### config.mk
export PLATFORM = ihp-sg13g2
export DESIGN_NAME = add_sub_seq
export DESIGN_NICKNAME = d
export VERILOG_FILES = /design/src/rtl/add_sub_seq.sv
export SDC_FILE = /design/constraint.sdc
export NUM_CORES = 1
export LEC_CHECK = 0
export ABC_AREA = 1
export BUFFER_PORTS_ARGS = -buffer_cell sg13g2_buf_2
export CORE_ASPECT_RATIO = 0.7
export CORE_MARGIN = 24
export CORE_UTILIZATION = 25
export DETAILED_ROUTE_END_ITERATION = 8
export PLACE_DENSITY = 0.42
export SETUP_SLACK_MARGIN = 0.05
export SYNTH_ARGS = -nofsm -noshare
export SYNTH_HDL_FRONTEND = slang
export SYNTH_SLANG_ARGS = --single-unit
### constraint.sdc
create_clock -name clk -period 3.75 [get_ports clk]
set_input_delay 0.375 -clock clk [delete_from_list [all_inputs] [get_ports clk]]
set_output_delay 0.375 -clock clk [all_outputs]
set_load 0.01 [all_outputs]
### src/rtl/add_sub_seq.sv
// Multi-cycle adder/subtractor: WIDTH-bit operands processed CHUNK bits per clock with a registered carry chain.
// Optional carry-in port enabled by defining ADD_SUB_SEQ_CIN_EN.
module add_sub_seq #(
  parameter int unsigned WIDTH = 32,
  parameter int unsigned CHUNK = 8
) (
  input  logic             clk,
  input  logic             rst,
`ifdef ADD_SUB_SEQ_CIN_EN
  input  logic             cin,
`endif
  input  logic             start,
  input  logic             op,
  input  logic [WIDTH-1:0] a,
  input  logic [WIDTH-1:0] b,
  output logic             busy,
  output logic             done,
  output logic [WIDTH-1:0] sum,
  output logic             C,
  output logic             V,
  output logic             N,
  output logic             Z
);

  localparam int unsigned NCH = WIDTH / CHUNK;
  localparam int unsigned CW  = (NCH > 1) ? $clog2(NCH) : 1;
  localparam int unsigned CW1 = CHUNK + 1;
  localparam logic [CW-1:0] LAST = CW'(NCH - 1);

  typedef enum logic [1:0] {
    IDLE = 2'd0,
    BUSY = 2'd1,
    DONE = 2'd2
  } state_t;

  state_t           state_q, state_d;
  logic [CW-1:0]    cnt_q, cnt_d;
  logic [WIDTH-1:0] a_q, a_d;
  logic [WIDTH-1:0] b_q, b_d;
  logic [WIDTH-1:0] res_q, res_d;
  logic             carry_q, carry_d;
  logic             zacc_q, zacc_d;
  logic             busy_q, busy_d;
  logic             done_q, done_d;
  logic [WIDTH-1:0] sum_q, sum_d;
  logic             c_q, c_d;
  logic             v_q, v_d;
  logic             n_q, n_d;
  logic             z_q, z_d;

  logic [31:0]      base;
  logic [CHUNK-1:0] a_sl, b_sl, s_sl;
  logic             c_out;
  logic             cin0;

`ifdef ADD_SUB_SEQ_CIN_EN
  assign cin0 = cin;
`else
  assign cin0 = op;
`endif

  // One CHUNK-bit slice of the datapath, selected by the slice counter
  always_comb begin
    base = 32'(cnt_q) * CHUNK;
    a_sl = a_q[base +: CHUNK];
    b_sl = b_q[base +: CHUNK];
    {c_out, s_sl} = {1'b0, a_sl} + {1'b0, b_sl} + CW1'(carry_q);
  end

  // Next-state and datapath update
  always_comb begin
    state_d = state_q;
    cnt_d   = cnt_q;
    a_d     = a_q;
    b_d     = b_q;
    res_d   = res_q;
    carry_d = carry_q;
    zacc_d  = zacc_q;
    busy_d  = busy_q;
    done_d  = 1'b0;
    sum_d   = sum_q;
    c_d     = c_q;
    v_d     = v_q;
    n_d     = n_q;
    z_d     = z_q;

    case (state_q)
      IDLE, DONE: begin
        state_d = IDLE;
        busy_d  = 1'b0;
        if (start) begin
          a_d     = a;
          b_d     = op ? ~b : b;
          carry_d = cin0;
          cnt_d   = '0;
          zacc_d  = 1'b1;
          busy_d  = 1'b1;
          state_d = BUSY;
        end
      end
      BUSY: begin
        res_d[base +: CHUNK] = s_sl;
        carry_d = c_out;
        zacc_d  = zacc_q & ~(|s_sl);
        cnt_d   = cnt_q + CW'(1);
        if (cnt_q == LAST) begin
          // The final slice is folded straight into sum and the flags
          sum_d   = res_d;
          c_d     = c_out;
          n_d     = s_sl[CHUNK-1];
          z_d     = zacc_q & ~(|s_sl);
          v_d     = (a_q[WIDTH-1] == b_q[WIDTH-1]) && (s_sl[CHUNK-1] != a_q[WIDTH-1]);
          cnt_d   = '0;
          busy_d  = 1'b0;
          done_d  = 1'b1;
          state_d = DONE;
        end
      end
      default: begin
        state_d = IDLE;
        busy_d  = 1'b0;
      end
    endcase
  end

  always_ff @(posedge clk or posedge rst) begin
    if (rst) begin
      state_q <= IDLE;
      cnt_q   <= '0;
      a_q     <= '0;
      b_q     <= '0;
      res_q   <= '0;
      carry_q <= 1'b0;
      zacc_q  <= 1'b0;
      busy_q  <= 1'b0;
      done_q  <= 1'b0;
      sum_q   <= '0;
      c_q     <= 1'b0;
      v_q     <= 1'b0;
      n_q     <= 1'b0;
      z_q     <= 1'b0;
    end else begin
      state_q <= state_d;
      cnt_q   <= cnt_d;
      a_q     <= a_d;
      b_q     <= b_d;
      res_q   <= res_d;
      carry_q <= carry_d;
      zacc_q  <= zacc_d;
      busy_q  <= busy_d;
      done_q  <= done_d;
      sum_q   <= sum_d;
      c_q     <= c_d;
      v_q     <= v_d;
      n_q     <= n_d;
      z_q     <= z_d;
    end
  end

  assign busy = busy_q;
  assign done = done_q;
  assign sum  = sum_q;
  assign C    = c_q;
  assign V    = v_q;
  assign N    = n_q;
  assign Z    = z_q;

endmodule

# ---- Yosys cells after proc, flatten, opt, wreduce, memory -nomap -nowiden
# Cells that the tools add are included.
dict set report classes {
  n_eq_ne 7
  mux 17
  n_addsub 4
  bitwise_logic 3
  shift 4
  n_reduce_logical 8
}
# op n
set ops {}
lappend ops {{variable part select 32 x 6 -> 8 bit} 2}
lappend ops {{negator 5 -> 34 bit} 1}
lappend ops {{variable shift 8 x 34 -> 32 bit, first input constant} 1}
lappend ops {{variable part select 8 x 34 -> 32 bit} 1}
lappend ops {{bitwise mux 32 bit} 1}
lappend ops {{two-way mux 32 bit} 1}
lappend ops {{NOT 32 bit} 1}
lappend ops {{adder 8 x 8 -> 9 bit} 1}
lappend ops {{adder 9 x 1 -> 9 bit} 1}
lappend ops {{case mux 2 bit (2 select lines)} 2}
lappend ops {{OR reduction 8 bit} 1}
lappend ops {{two-way mux 1 bit} 7}
lappend ops {{two-way mux 2 bit} 3}
lappend ops {{case mux 1 bit (2 select lines)} 3}
lappend ops {{AND reduction 2 bit} 3}
lappend ops {{equality test 2 bit, second input constant} 2}
lappend ops {{inequality test 2 bit, second input constant} 2}
lappend ops {{adder 2 x 1 -> 2 bit, second input constant} 1}
lappend ops {{equality test 2 x 1 -> 1 bit, second input constant} 1}
lappend ops {{logical NOT 2 bit} 1}
lappend ops {{nonzero test 2 bit} 1}
lappend ops {{OR reduction 2 bit} 1}
lappend ops {{AND 1 bit} 1}
lappend ops {{equality test 1 bit} 1}
lappend ops {{other kinds (3)} 3}
dict set report word_totals {
  out_inout_bits 38
  inputBits 68
  reg_bits 140
}

# ---- Logic depth before layout (Yosys ltp)
# Gate-level depths: netlist of the first run.
dict set report logic_depth {
  word_depth 7
  mapped_depth 26
}

# ---- Worst setup path before layout of the first run
# OpenSTA, ideal clock, no wires.
dict set report synth_path {
  path_type {reg-to-reg}
  from {register cnt_q[1]}
  to {register sum_q[14], in the netlist sum[14]}
  path_buffers 1
  path_slack_ns 2.008
  stages_incl_launch_ff 20
  required_time_ns 3.622
  synth_period_minus_slack_ns 1.742
  arrival_ns 1.613
  setup_time_ns 0.128
  cell_sequence {dfrbpq_1 -> buf_16 -> nor2_2 -> nand2_1 -> o21ai_1 -> nor2_2 -> nand2_1 -> nand2_2 -> o21ai_1 -> nand2_2 -> nand2_2 -> nand2_2 -> nand2_2 -> nand2_2 -> nand2_2 -> nand2_2 -> nand2_2 -> xor2_1 -> a21oi_2 -> o21ai_1}
}
dict set report synth_between {
  elab_chain_len 5
  elab_cells_between_ends 10
}
# element line
set synth_lines {}
lappend synth_lines {{start, declared} 37} ;# logic [CW-1:0] cnt_q, cnt_d;
lappend synth_lines {{start signal, assigned} 144} ;# cnt_q <= cnt_d;
lappend synth_lines {{variable part select 32 x 6 -> 8 bit (on tied branches)} {65, 66}}
lappend synth_lines {{adder 8 x 8 -> 9 bit} 67} ;# {c_out, s_sl} = {1'b0, a_sl} + {1'b0, b_sl} + CW1'(carry_q);
lappend synth_lines {{adder 9 x 1 -> 9 bit} 67}
lappend synth_lines {{variable part select 8 x 34 -> 32 bit} 102} ;# res_d[base +: CHUNK] = s_sl;
lappend synth_lines {{bitwise mux 32 bit} 102}
lappend synth_lines {{end signal, assigned} 152} ;# sum_q <= sum_d;
lappend synth_lines {{end, declared} 45} ;# logic [WIDTH-1:0] sum_q, sum_d;
# Parallel ways exist; a longest one is shown, timed or not.
# A chain may end at the register's enable or synchronous reset.

# ---- Worst setup path after layout of the first run
dict set report layout_path {
  from {register cnt_q[0]}
  to {register sum_q[14], in the netlist sum[14]}
}
# Same word-level chain as after synthesis.

==> metrics.md, run 1 <==
| Metric | Value |
|---|---|
| Status | `complete, but fails checks` |
| Failing checks | `max-fanout violations` |
| Wire length on Metal2 | `around 13000 um` |
| Achievable frequency | `415 MHz` |
| Multi-input gate area | `about 4300 um^2` |
| Post-synthesis sequential area ratio | `56.3%` |
| Cells after synthesis | `about 650` |
| DPL Wire Length | `between 20000 and 25000 um` |
| Fin crit share | `~64%` |
| Top_reg_cell synth | `dfrbpq_1` |
| Cells along the critical path | `buf_1, nor2_2, buf_1, nand2_1, nand2_1, nor2_1, nand2_1, a21oi_2, o21ai_1, nand2_2, nand2_2, nand2_2, nand2_2, nand2_2, nand2_2, nand2_2, nand2_2, xor2_1, a21oi_2, o21ai_1` |
| Sink Count | `around 130` |
| Worst Path Max Fanout | `8` |
| CTS Buf Count | `49` |
| Routability cong. | `0.506` |
| Die Wd | `between 300 and 400 um` |
| Worst-margin pin slew | `around 0.44 ns` |
| FILL cells | `roughly 3k` |
| Die Span Y | `about 230 um` |
| Setup Skew | `0.0117 ns` |
| Slowest cell on crit path | `xor2_1` |
| Total gr overflow | `0` |
| Routed Metal3 length | `13700 um` |
| Fin. max-slew vios | `0` |
| Top-count cell post-synth | `dfrbpq_1` |
| Worst path most repeated cell | `nand2_2` |
| Top cell type by total area after synthesis | `dfrbpq_1` |
| CTS tree | `done` |
| CP Launch Type | `flop` |
| Final Hold Fails | `0` |
| WL final | `between 20000 and 30000 um` |
| Top Family by Delay on Critical Path | `simple AND/OR/NAND/NOR gates` |
| Setup bufs post-CTS | `0` |
| CP peak stage delay | `roughly 0.33 ns` |
| Share of cells above drive strength 1 | `22.4%` |
| Hold Path Class | `in2reg` |
| Uppermost layer routed | `Metal4` |
| Crit path DAT | `about 2.6 ns` |
| Initial antenna violation count | `0` |
| Synth top area share | `a little under three fifths` |
| Routed via count | `about 4.8k` |
| Post-cts resize count | `0` |
| Antenna-violating nets left | `0` |
| Post-synth top cells | `131 x dfrbpq_1, 92 x nand2_1, 75 x a21oi_1, 72 x nor2_1, 39 x o21ai_1` |
| RSZ-0062 raised after global routing | `no` |
| DRT iter0 DRCs | `111` |
| Wirelength per Cell | `around 32 um` |
| Syn-to-layout area delta | `22.2%` |
| Nets | `approximately 900` |
| Die ar. | `about 70000 um^2` |
| Sequential cell area | `roughly 6400 um^2` |
| Post-synth net total | `about 710` |
| Largest net degree at the start of global routing | `17` |
| Top-Level Pins | `between 100 and 150` |
| # rows | `between 40 and 50` |
| Vias in the first global route | `about 5.5k` |
| # hold bufs at CTS | `0` |
| Buf+Inv Stages, Crit Path | `2` |
| Total GRT Usage | `under 10%` |
| Worst-case clock buffer depth | `3` |
| Clock slew at reported path FFs | `about 0.02 ns` |
| Max Cap Viol | `0` |
| Final setup TNS | `0 ns` |
| DRC viols | `0` |
| Insertion delay to the later sink of the worst-skew pair | `0.37 ns` |
| Well Taps | `0` |
| Max-fanout violation count | `1` |
| TritonRoute pass-1 iters | `4` |
| Period minus WS final | `between 2 and 2.5 ns` |
| Ys Warns | `1` |
| Starting Density | `25.7%` |
| Port Buf Inserts | `approximately 110` |
| First-pass GRT wire length | `roughly 40000 um` |
| Yosys cell types | `27` |
| Setup violators final | `0` |
| Max-Slew Margin vs Limit | `82.3%` |
| Synth Register Bits | `between 100 and 150` |
| Vias per cell | `approximately 5.8` |
| Core footprint | `44300 um^2` |
| Synth top area cells | `dfrbpq_1 56%, a21oi_1 6.0%, nand2_1 5.9%, mux2_1 4.9%, nor2_1 4.6%` |
| CP Data Required Time | `3.98 ns` |
| Post-Syn Area | `between 10000 and 15000 um^2` |
| CTS root buffer | `buf_8` |
| Setup Crit Path Kind | `reg2reg` |
| H-tree depth | `5` |
| DR WL Metal4 | `68 um` |
| Crit. End Element | `flop` |
| Avg Cell Area, Syn | `approximately 18 um^2` |
| Antenna Diode Count | `0` |
final cells by class:
class,count,share of cell area (%)
clock buffers,49,10.8
multi-input cells,440,31.1
clock inverters,3,0.117
flip-flops and latches,131,46.1
repair buffers,175,10.5
inverters,33,1.38
per-layer routing:
| layer | up-vias | GRT usage, % |
|---|---|---|
| Metal5 | - | 0 |
| Metal4 | 0 | 0 |
| Metal3 | 24 | 9.75 |
| Metal2 | 2170 | 10.8 |
| Metal1 | 2618 | - |
state kept, by name, indices dropped and copies added (netlist names):
name / count
zacc_q: 1
b_q: 32
C: 1
V: 1
a_q: 32
sum: 32
state_q: 2
res_q: 24
N: 1
Z: 1
cnt_q: 2
carry_q: 1
done: 1
worst min-delay path, cell delays in order:
cell     delay (ns)
buf_2          0.06
nor2_1         0.04
a21oi_1        0.04
stage by stage:
step	utilization, %	hold slack [ns]	setup slack, ns	std cells	cell area, um^2
floorplan	-	0.271	0.928	645	11400
global placement	28.0	0.277	1.43	779	12400
detailed placement	28.0	0.280	1.35	779	12400
CTS	31.4	0.158	1.34	831	13900
global route	31.4	0.153	1.10	831	13900
finish	31.4	0.194	1.34	831	13900
cell usage in the layout (no fill, tap or decap):
| master | synthesis | routed |
|---|---|---|
| buf_8 | 5 | 33 |
| buf_16 | 1 | 16 |
| nor3_1 | 2 | 2 |
| buf_2 | 6 | 107 |
| a21oi_2 | 4 | 4 |
| inv_2 | 4 | 4 |
| nor2_1 | 72 | 72 |
| nor2_2 | 5 | 5 |
| nand2_1 | 92 | 92 |
| a22oi_1 | 23 | 23 |
| mux2_1 | 31 | 31 |
| nand3_1 | 15 | 15 |
| xor2_1 | 12 | 12 |
| and2_1 | 1 | 1 |
| inv_1 | 28 | 31 |
| nand2_2 | 16 | 16 |
| nor2b_1 | 13 | 13 |
| o21ai_1 | 39 | 39 |
| nand2b_1 | 3 | 3 |
| dfrbpq_1 | 131 | 131 |
| buf_1 | 25 | 68 |
| nand4_1 | 4 | 4 |
| xnor2_1 | 33 | 33 |
| a21oi_1 | 75 | 75 |
| inv_4 | 1 | 1 |
cell families (layout without fill, tap and decap cells):
kind of cell / count (synthesis) / count (layout) / share of synthesized area, %
buf+inv: 74 / 260 / 5.70
xor+xnor: 45 / 45 / 5.73
compound gates: 141 / 141 / 11.8
simple gates: 223 / 223 / 15.5
flops: 131 / 131 / 56.3
mux: 31 / 31 / 4.94
path summary, 6_finish.rpt:
path	from	endpoint	slack [ns]	depth (start not counted)
worst max-delay path	cnt_q[0]$_DFFE_PP0P_	sum[14]$_DFFE_PP0P_	1.34	20
worst min-delay path	a[9]	a_q[9]$_DFFE_PP0P_	0.19	3
worst max register to register	cnt_q[0]$_DFFE_PP0P_	sum[14]$_DFFE_PP0P_	1.34	20
worst min register to register	sum[28]$_DFFE_PP0P_	sum[28]$_DFFE_PP0P_	0.28	2
max in group asynchronous	rst	sum[25]$_DFFE_PP0P_	2.41	6
min in group asynchronous	rst	sum[3]$_DFFE_PP0P_	0.38	2
Power of run 1 is left out: the tool's default activity adds up to more than one toggle a clock period on the data nets, which glitch-free logic cannot reach.
==> inputs of run 2 (changes only) <==
clock period = 2.3 ns   (was 3.75 ns; I/O delays follow)
==> run 2 against run 1 <==
  * Flip-flop and latch count stayed put
  * The flow still finishes with violations (max-fanout violations)
  * Die area unchanged
  * Wire length increased by 2.1%
  * Highest routed layer unchanged
  * Fmax increased by 19%
  * Global-route usage rose by 0.091 points
  * Clock skew is 0.0046 ns lower
  * Sequential share of layout area decreased by 0.38 points
  * Via count grew 2.8%
  * Critical endpoint is now res_q[5]$_DFFE_PP0P_
  * Critical path depth fell by 5
==> metrics.md, run 2 (same netlist as run 1, synthesis figures left out) <==
| Metric | Value |
|---|---|
| Status | `complete, but fails checks` |
| Failing checks | `max-fanout violations` |
| Setup violators final | `0` |
| TritonRoute pass-1 iters | `4` |
| Hold Path Class | `in2reg` |
| Max-fanout violation count | `1` |
| Fin crit share | `87.7%` |
| Worst Path Max Fanout | `8` |
| Well Taps | `0` |
| RSZ-0062 raised after global routing | `no` |
| WL final | `about 27000 um` |
| Clock slew at reported path FFs | `roughly 0.020 ns` |
| CTS root buffer | `buf_8` |
| Routed via count | `slightly below 5k` |
| Setup Skew | `approximately 0.0071 ns` |
| # hold bufs at CTS | `0` |
| Max Cap Viol | `0` |
| Total gr overflow | `0` |
| DR WL Metal4 | `a little under 200 um` |
| Final Hold Fails | `0` |
| Layout Cells excl Fill | `between 800 and 900` |
| Share of cells above drive strength 1 | `~23%` |
| Wire length on Metal2 | `approximately 13000 um` |
| Final setup TNS | `0 ns` |
| Worst-case clock buffer depth | `3` |
| Worst-margin pin slew | `roughly 0.33 ns` |
| CP Data Required Time | `2.53 ns` |
| Vias per cell | `5.86` |
| Starting Density | `25.7%` |
| Placed cell areas | `~12000 um^2` |
| CTS tree | `done` |
| Achievable frequency | `496 MHz` |
| Port Buf Inserts | `approximately 110` |
| First-pass GRT wire length | `between 30000 and 40000 um` |
| Fin area | `14000 um^2` |
| CTS Buf Count | `just under 50` |
| Antenna-violating nets left | `0` |
| Vias in the first global route | `roughly 5.4k` |
| Commonest non-fill, non-tap cell in the layout | `dfrbpq_1` |
| Sink Count | `between 100 and 150` |
| Max-Slew Margin vs Limit | `~87%` |
| H-tree depth | `5` |
| Insertion delay to the later sink of the worst-skew pair | `0.37 ns` |
| Setup Crit Path Kind | `reg2reg` |
| Cell Count Post-Placement | `between 700 and 800` |
| # rows | `46` |
| Routed Metal3 length | `~14000 um` |
| Syn-to-layout area delta | `23.2%` |
| Die Wd | `approximately 300 um` |
| Top-Level Pins | `around 110` |
| Antenna Diode Count | `0` |
| DRC viols | `0` |
| Wirelength per Cell | `32.0 um` |
| Fin. max-slew vios | `0` |
| Crit path DAT | `roughly 2.3 ns` |
| Die Span Y | `between 200 and 250 um` |
| FILL cells | `between 2k and 3k` |
| Period minus WS final | `a little over 2 ns` |
| Routability cong. | `approximately 0.51` |
| DPL Wire Length | `about 21000 um` |
| DRT iter0 DRCs | `183` |
| Nets | `between 900 and 1k` |
| Largest net degree at the start of global routing | `17` |
| Die ar. | `~69000 um^2` |
| Core footprint | `roughly 44000 um^2` |
| Crit. End Element | `flop` |
| Initial antenna violation count | `0` |
| Most frequent cells in the layout | `130 x dfrbpq_1, 110 x buf_2, 92 x nand2_1` |
| Total GRT Usage | `under 10%` |
| CP Launch Type | `flop` |
-- run 2: repair_timing --
action,4_1_cts,5_1_grt
setup buffers,0,3
endpoints found under the setup margin,0,6
resized for setup,0,1
-- run 2: metrics by stage --
step	util (%)	worst slack (ns)	hold slack (ns)
final	31.7	0.283	0.0419
after global routing	31.7	0.0588	0.00181
after CTS	31.6	0.185	0.0166
after detailed placement	28.2	0.222	0.280
after global placement	28.2	0.228	0.280
after floorplan	-	0.558	0.271
-- run 2: routing by layer --
metal	global-route usage, %	share of wire, %	up-vias
Metal5	0	0	-
Metal4	0	0.73	0
Metal3	9.70	51	32
Metal2	11.2	48	2266
Metal1	-	-	2648
-- run 2: area by class of cell --
type                       count  area (um^2)  share of cell area [%]
timing repair buffer         188         1580                    11.3
clock inverter                 3         16.3                   0.116
clock buffer                  49         1500                    10.7
multi-input combinational    440         4330                    30.8
sequential                   131         6420                    45.7
inverter                      33          194                    1.38
-- run 2: worst paths after layout --
check                                           from                    to  slack, ns  cells after the start
worst min-delay path                            a[9]    a_q[9]$_DFFE_PP0P_       0.04                      3
min in group asynchronous                        rst    sum[6]$_DFFE_PP0P_       0.31                      3
worst min register to register   sum[28]$_DFFE_PP0P_   sum[28]$_DFFE_PP0P_       0.28                      2
max in group asynchronous                        rst   b_q[29]$_DFFE_PP0P_       1.46                      5
worst max-delay path            cnt_q[1]$_DFFE_PP0P_  res_q[5]$_DFFE_PP0P_       0.28                     15
worst max register to register  cnt_q[1]$_DFFE_PP0P_  res_q[5]$_DFFE_PP0P_       0.28                     15
-- run 2: worst max-delay path: stages, from the launching register on --
cell	delay, ns
dfrbpq_1	0.23
buf_1	0.13
nor2_2	0.16
buf_2	0.17
a22oi_1	0.07
nand3_1	0.08
xor2_1	0.17
nand2_2	0.08
nand2_2	0.05
nand2_2	0.05
nand2_2	0.04
nand2_2	0.05
nand2_2	0.04
xor2_1	0.27
a21oi_1	0.18
a21oi_1	0.11
Power of run 2 is left out for the same reason.
==> inputs of run 3 (changes only) <==
PLACE_DENSITY = not set   (was 0.42)
PLACE_DENSITY_LB_ADDON = 0.2   (was not set)
clock period = 2.4 ns   (was 2.3 ns; I/O delays follow)
==> run 3 against run 2 <==
  * Flip-flop and latch count is the same
  * Fmax shrank 5.3%
  * Wire length shrank 0.75%
  * Critical path depth up 1
  * The run still ends with max-fanout violations unresolved
==> metrics.md, run 3 (same netlist as run 1, synthesis figures left out) <==
| Metric | Value |
|---|---|
| DPL Wire Length | `21400 um` |
| Final setup TNS | `0 ns` |
| Worst Path Max Fanout | `8` |
| Share of cells above drive strength 1 | `22.8%` |
| FILL cells | `between 2k and 3k` |
| Initial antenna violation count | `0` |
| Pre-CTS WS | `roughly 0.22 ns` |
| Final Hold Fails | `0` |
| Die ar. | `68700 um^2` |
| Worst path most repeated cell | `nand2_2` |
| CTS Buf Count | `slightly below 50` |
| Period minus WS final | `between 2 and 2.5 ns` |
| H-tree depth | `5` |
| RR Startpoint | `cnt_q[0]$_DFFE_PP0P_` |
| Setup Skew | `0.00790 ns` |
| Max Cap Viol | `0` |
| Total GRT Usage | `under 10%` |
| Starting Density | `between 20 and 30%` |
| Top Family by Delay on Critical Path | `simple AND/OR/NAND/NOR gates` |
| Max-fanout violation count | `1` |
| # hold bufs at CTS | `0` |
| Max-Slew Margin vs Limit | `between 80% and 90%` |
| Commonest non-fill, non-tap cell in the layout | `dfrbpq_1` |
| Well Taps | `0` |
| CTS root buffer | `buf_8` |
| Port Buf Inserts | `105` |
| Largest net degree at the start of global routing | `17` |
| Total gr overflow | `0` |
| Reg2Reg Depth | `16` |
| Slowest cell on crit path | `xor2_1` |
| Wirelength per Cell | `31.6 um` |
| Setup violators final | `0` |
| Antenna Diode Count | `0` |
| Clock slew at reported path FFs | `0.02 ns` |
| Routed Metal3 length | `around 14000 um` |
| CP Launch Type | `flop` |
| Status | `complete, but fails checks` |
| Sink Count | `131` |
| Routability cong. | `approximately 0.52` |
| Worst hold endpoint | `a_q[1]$_DFFE_PP0P_` |
| CP Data Required Time | `2.63 ns` |
| Most frequent cells in the layout | `130 x dfrbpq_1, 111 x buf_2, 92 x nand2_1` |
| Failing checks | `max-fanout violations` |
| Die Span Y | `~230 um` |
| CP peak stage delay | `0.28 ns` |
| Setup Crit Path Kind | `reg2reg` |
| Crit path DAT | `around 2.4 ns` |
| Routed via count | `4908` |
| Vias per cell | `5.79` |
| First-pass GRT wire length | `39800 um` |
| Reg-to-Reg End | `sum[5]$_DFFE_PP0P_` |
| Worst-case clock buffer depth | `3` |
| Achievable frequency | `approximately 470 MHz` |
| Nets | `915` |
| Fin util | `31.8%` |
| Antenna-violating nets left | `0` |
| Insertion delay to the later sink of the worst-skew pair | `approximately 0.37 ns` |
| Reg2reg setup slack | `0.27 ns` |
| Vias in the first global route | `between 5k and 6k` |
| Worst-margin pin slew | `0.331 ns` |
| Top-Level Pins | `106` |
| Fin crit share | `88.7%` |
| Buf+Inv Stages, Crit Path | `3` |
| Wire length on Metal2 | `12900 um` |
| Worst setup margin | `about 0.27 ns` |
| Hold_sp | `a[1]` |
| WL final | `26800 um` |
| RSZ-0062 raised after global routing | `no` |
| Crit. End Element | `flop` |
| TritonRoute pass-1 iters | `4` |
| Die Wd | `303 um` |
| # rows | `46` |
| CTS tree | `done` |
| Syn-to-layout area delta | `23.5%` |
| Cells along the critical path | `buf_1, inv_4, nor2_2, buf_1, a22oi_1, nand2_1, xor2_1, nand2_2, nand2_2, nand2_2, nand2_2, nand2_2, nand2_2, xor2_1, a21oi_1, o21ai_1` |
| DR WL Metal4 | `about 50 um` |
| Fin. max-slew vios | `0` |
| Core footprint | `44300 um^2` |
| Hold Path Class | `in2reg` |
| Hold path depth | `3` |
| DRT iter0 DRCs | `173` |
| DRC viols | `0` |
-- run 3: changes by cell type in the layout (fill, tap and decap cells not counted) --
cell,before,now
buf_1,77,80
buf_2,110,111
-- run 3: repair_timing --
action	in CTS	in global routing
endpoints found under the setup margin	0	13
setup buffers	0	3
resized for setup	0	2
-- run 3: area by class of cell --
class                   instances  area [um^2]  share of cell area [%]
inverters                      33          194                    1.38
multi-input cells             440         4330                    30.8
repair buffers                192         1610                    11.4
clock buffers                  49         1500                    10.7
clock inverters                 3         16.3                   0.116
flip-flops and latches        131         6420                    45.6
-- run 3: per-layer routing --
metal   global-route usage, %  part of all wire, %  vias to the layer above
Metal5                      0                    0                        -
Metal4                      0                 0.19                        0
Metal3                   9.90                   51                       19
Metal2                   10.9                   48                     2242
Metal1                      -                    -                     2647
-- run 3: worst max path at each step --
| stage | depth (start not counted) | startpoint | end |
|---|---|---|---|
| 2_1_floorplan | 19 | cnt_q[1]$_DFFE_PP0P_ | sum[14]$_DFFE_PP0P_ |
| 3_3_place_gp | 19 | cnt_q[0]$_DFFE_PP0P_ | sum[22]$_DFFE_PP0P_ |
| 3_5_place_dp | 18 | cnt_q[0]$_DFFE_PP0P_ | sum[22]$_DFFE_PP0P_ |
| 4_1_cts | 19 | cnt_q[0]$_DFFE_PP0P_ | sum[6]$_DFFE_PP0P_ |
| 5_1_grt | 22 | cnt_q[0]$_DFFE_PP0P_ | res_q[7]$_DFFE_PP0P_ |
| 6_report | 16 | cnt_q[0]$_DFFE_PP0P_ | sum[5]$_DFFE_PP0P_ |
-- run 3: worst register-to-register path, delay by kind of cell, from the launching register on --
family / cells / stage delay (ns)
xor+xnor: 2 / 0.47
flops: 1 / 0.27
simple gates: 8 / 0.55
compound gates: 3 / 0.38
buf+inv: 3 / 0.35
-- run 3: stage by stage --
step | instances | cell area, um^2 | hold WS (ns)
final | 848 | 14100 | 0.0542
after global routing | 848 | 14100 | 0.0214
after CTS | 845 | 14000 | 0.0260
after detailed placement | 793 | 12500 | 0.281
after global placement | 793 | 12500 | 0.280
after floorplan | 645 | 11400 | 0.271
Power of run 3 is left out for the same reason.
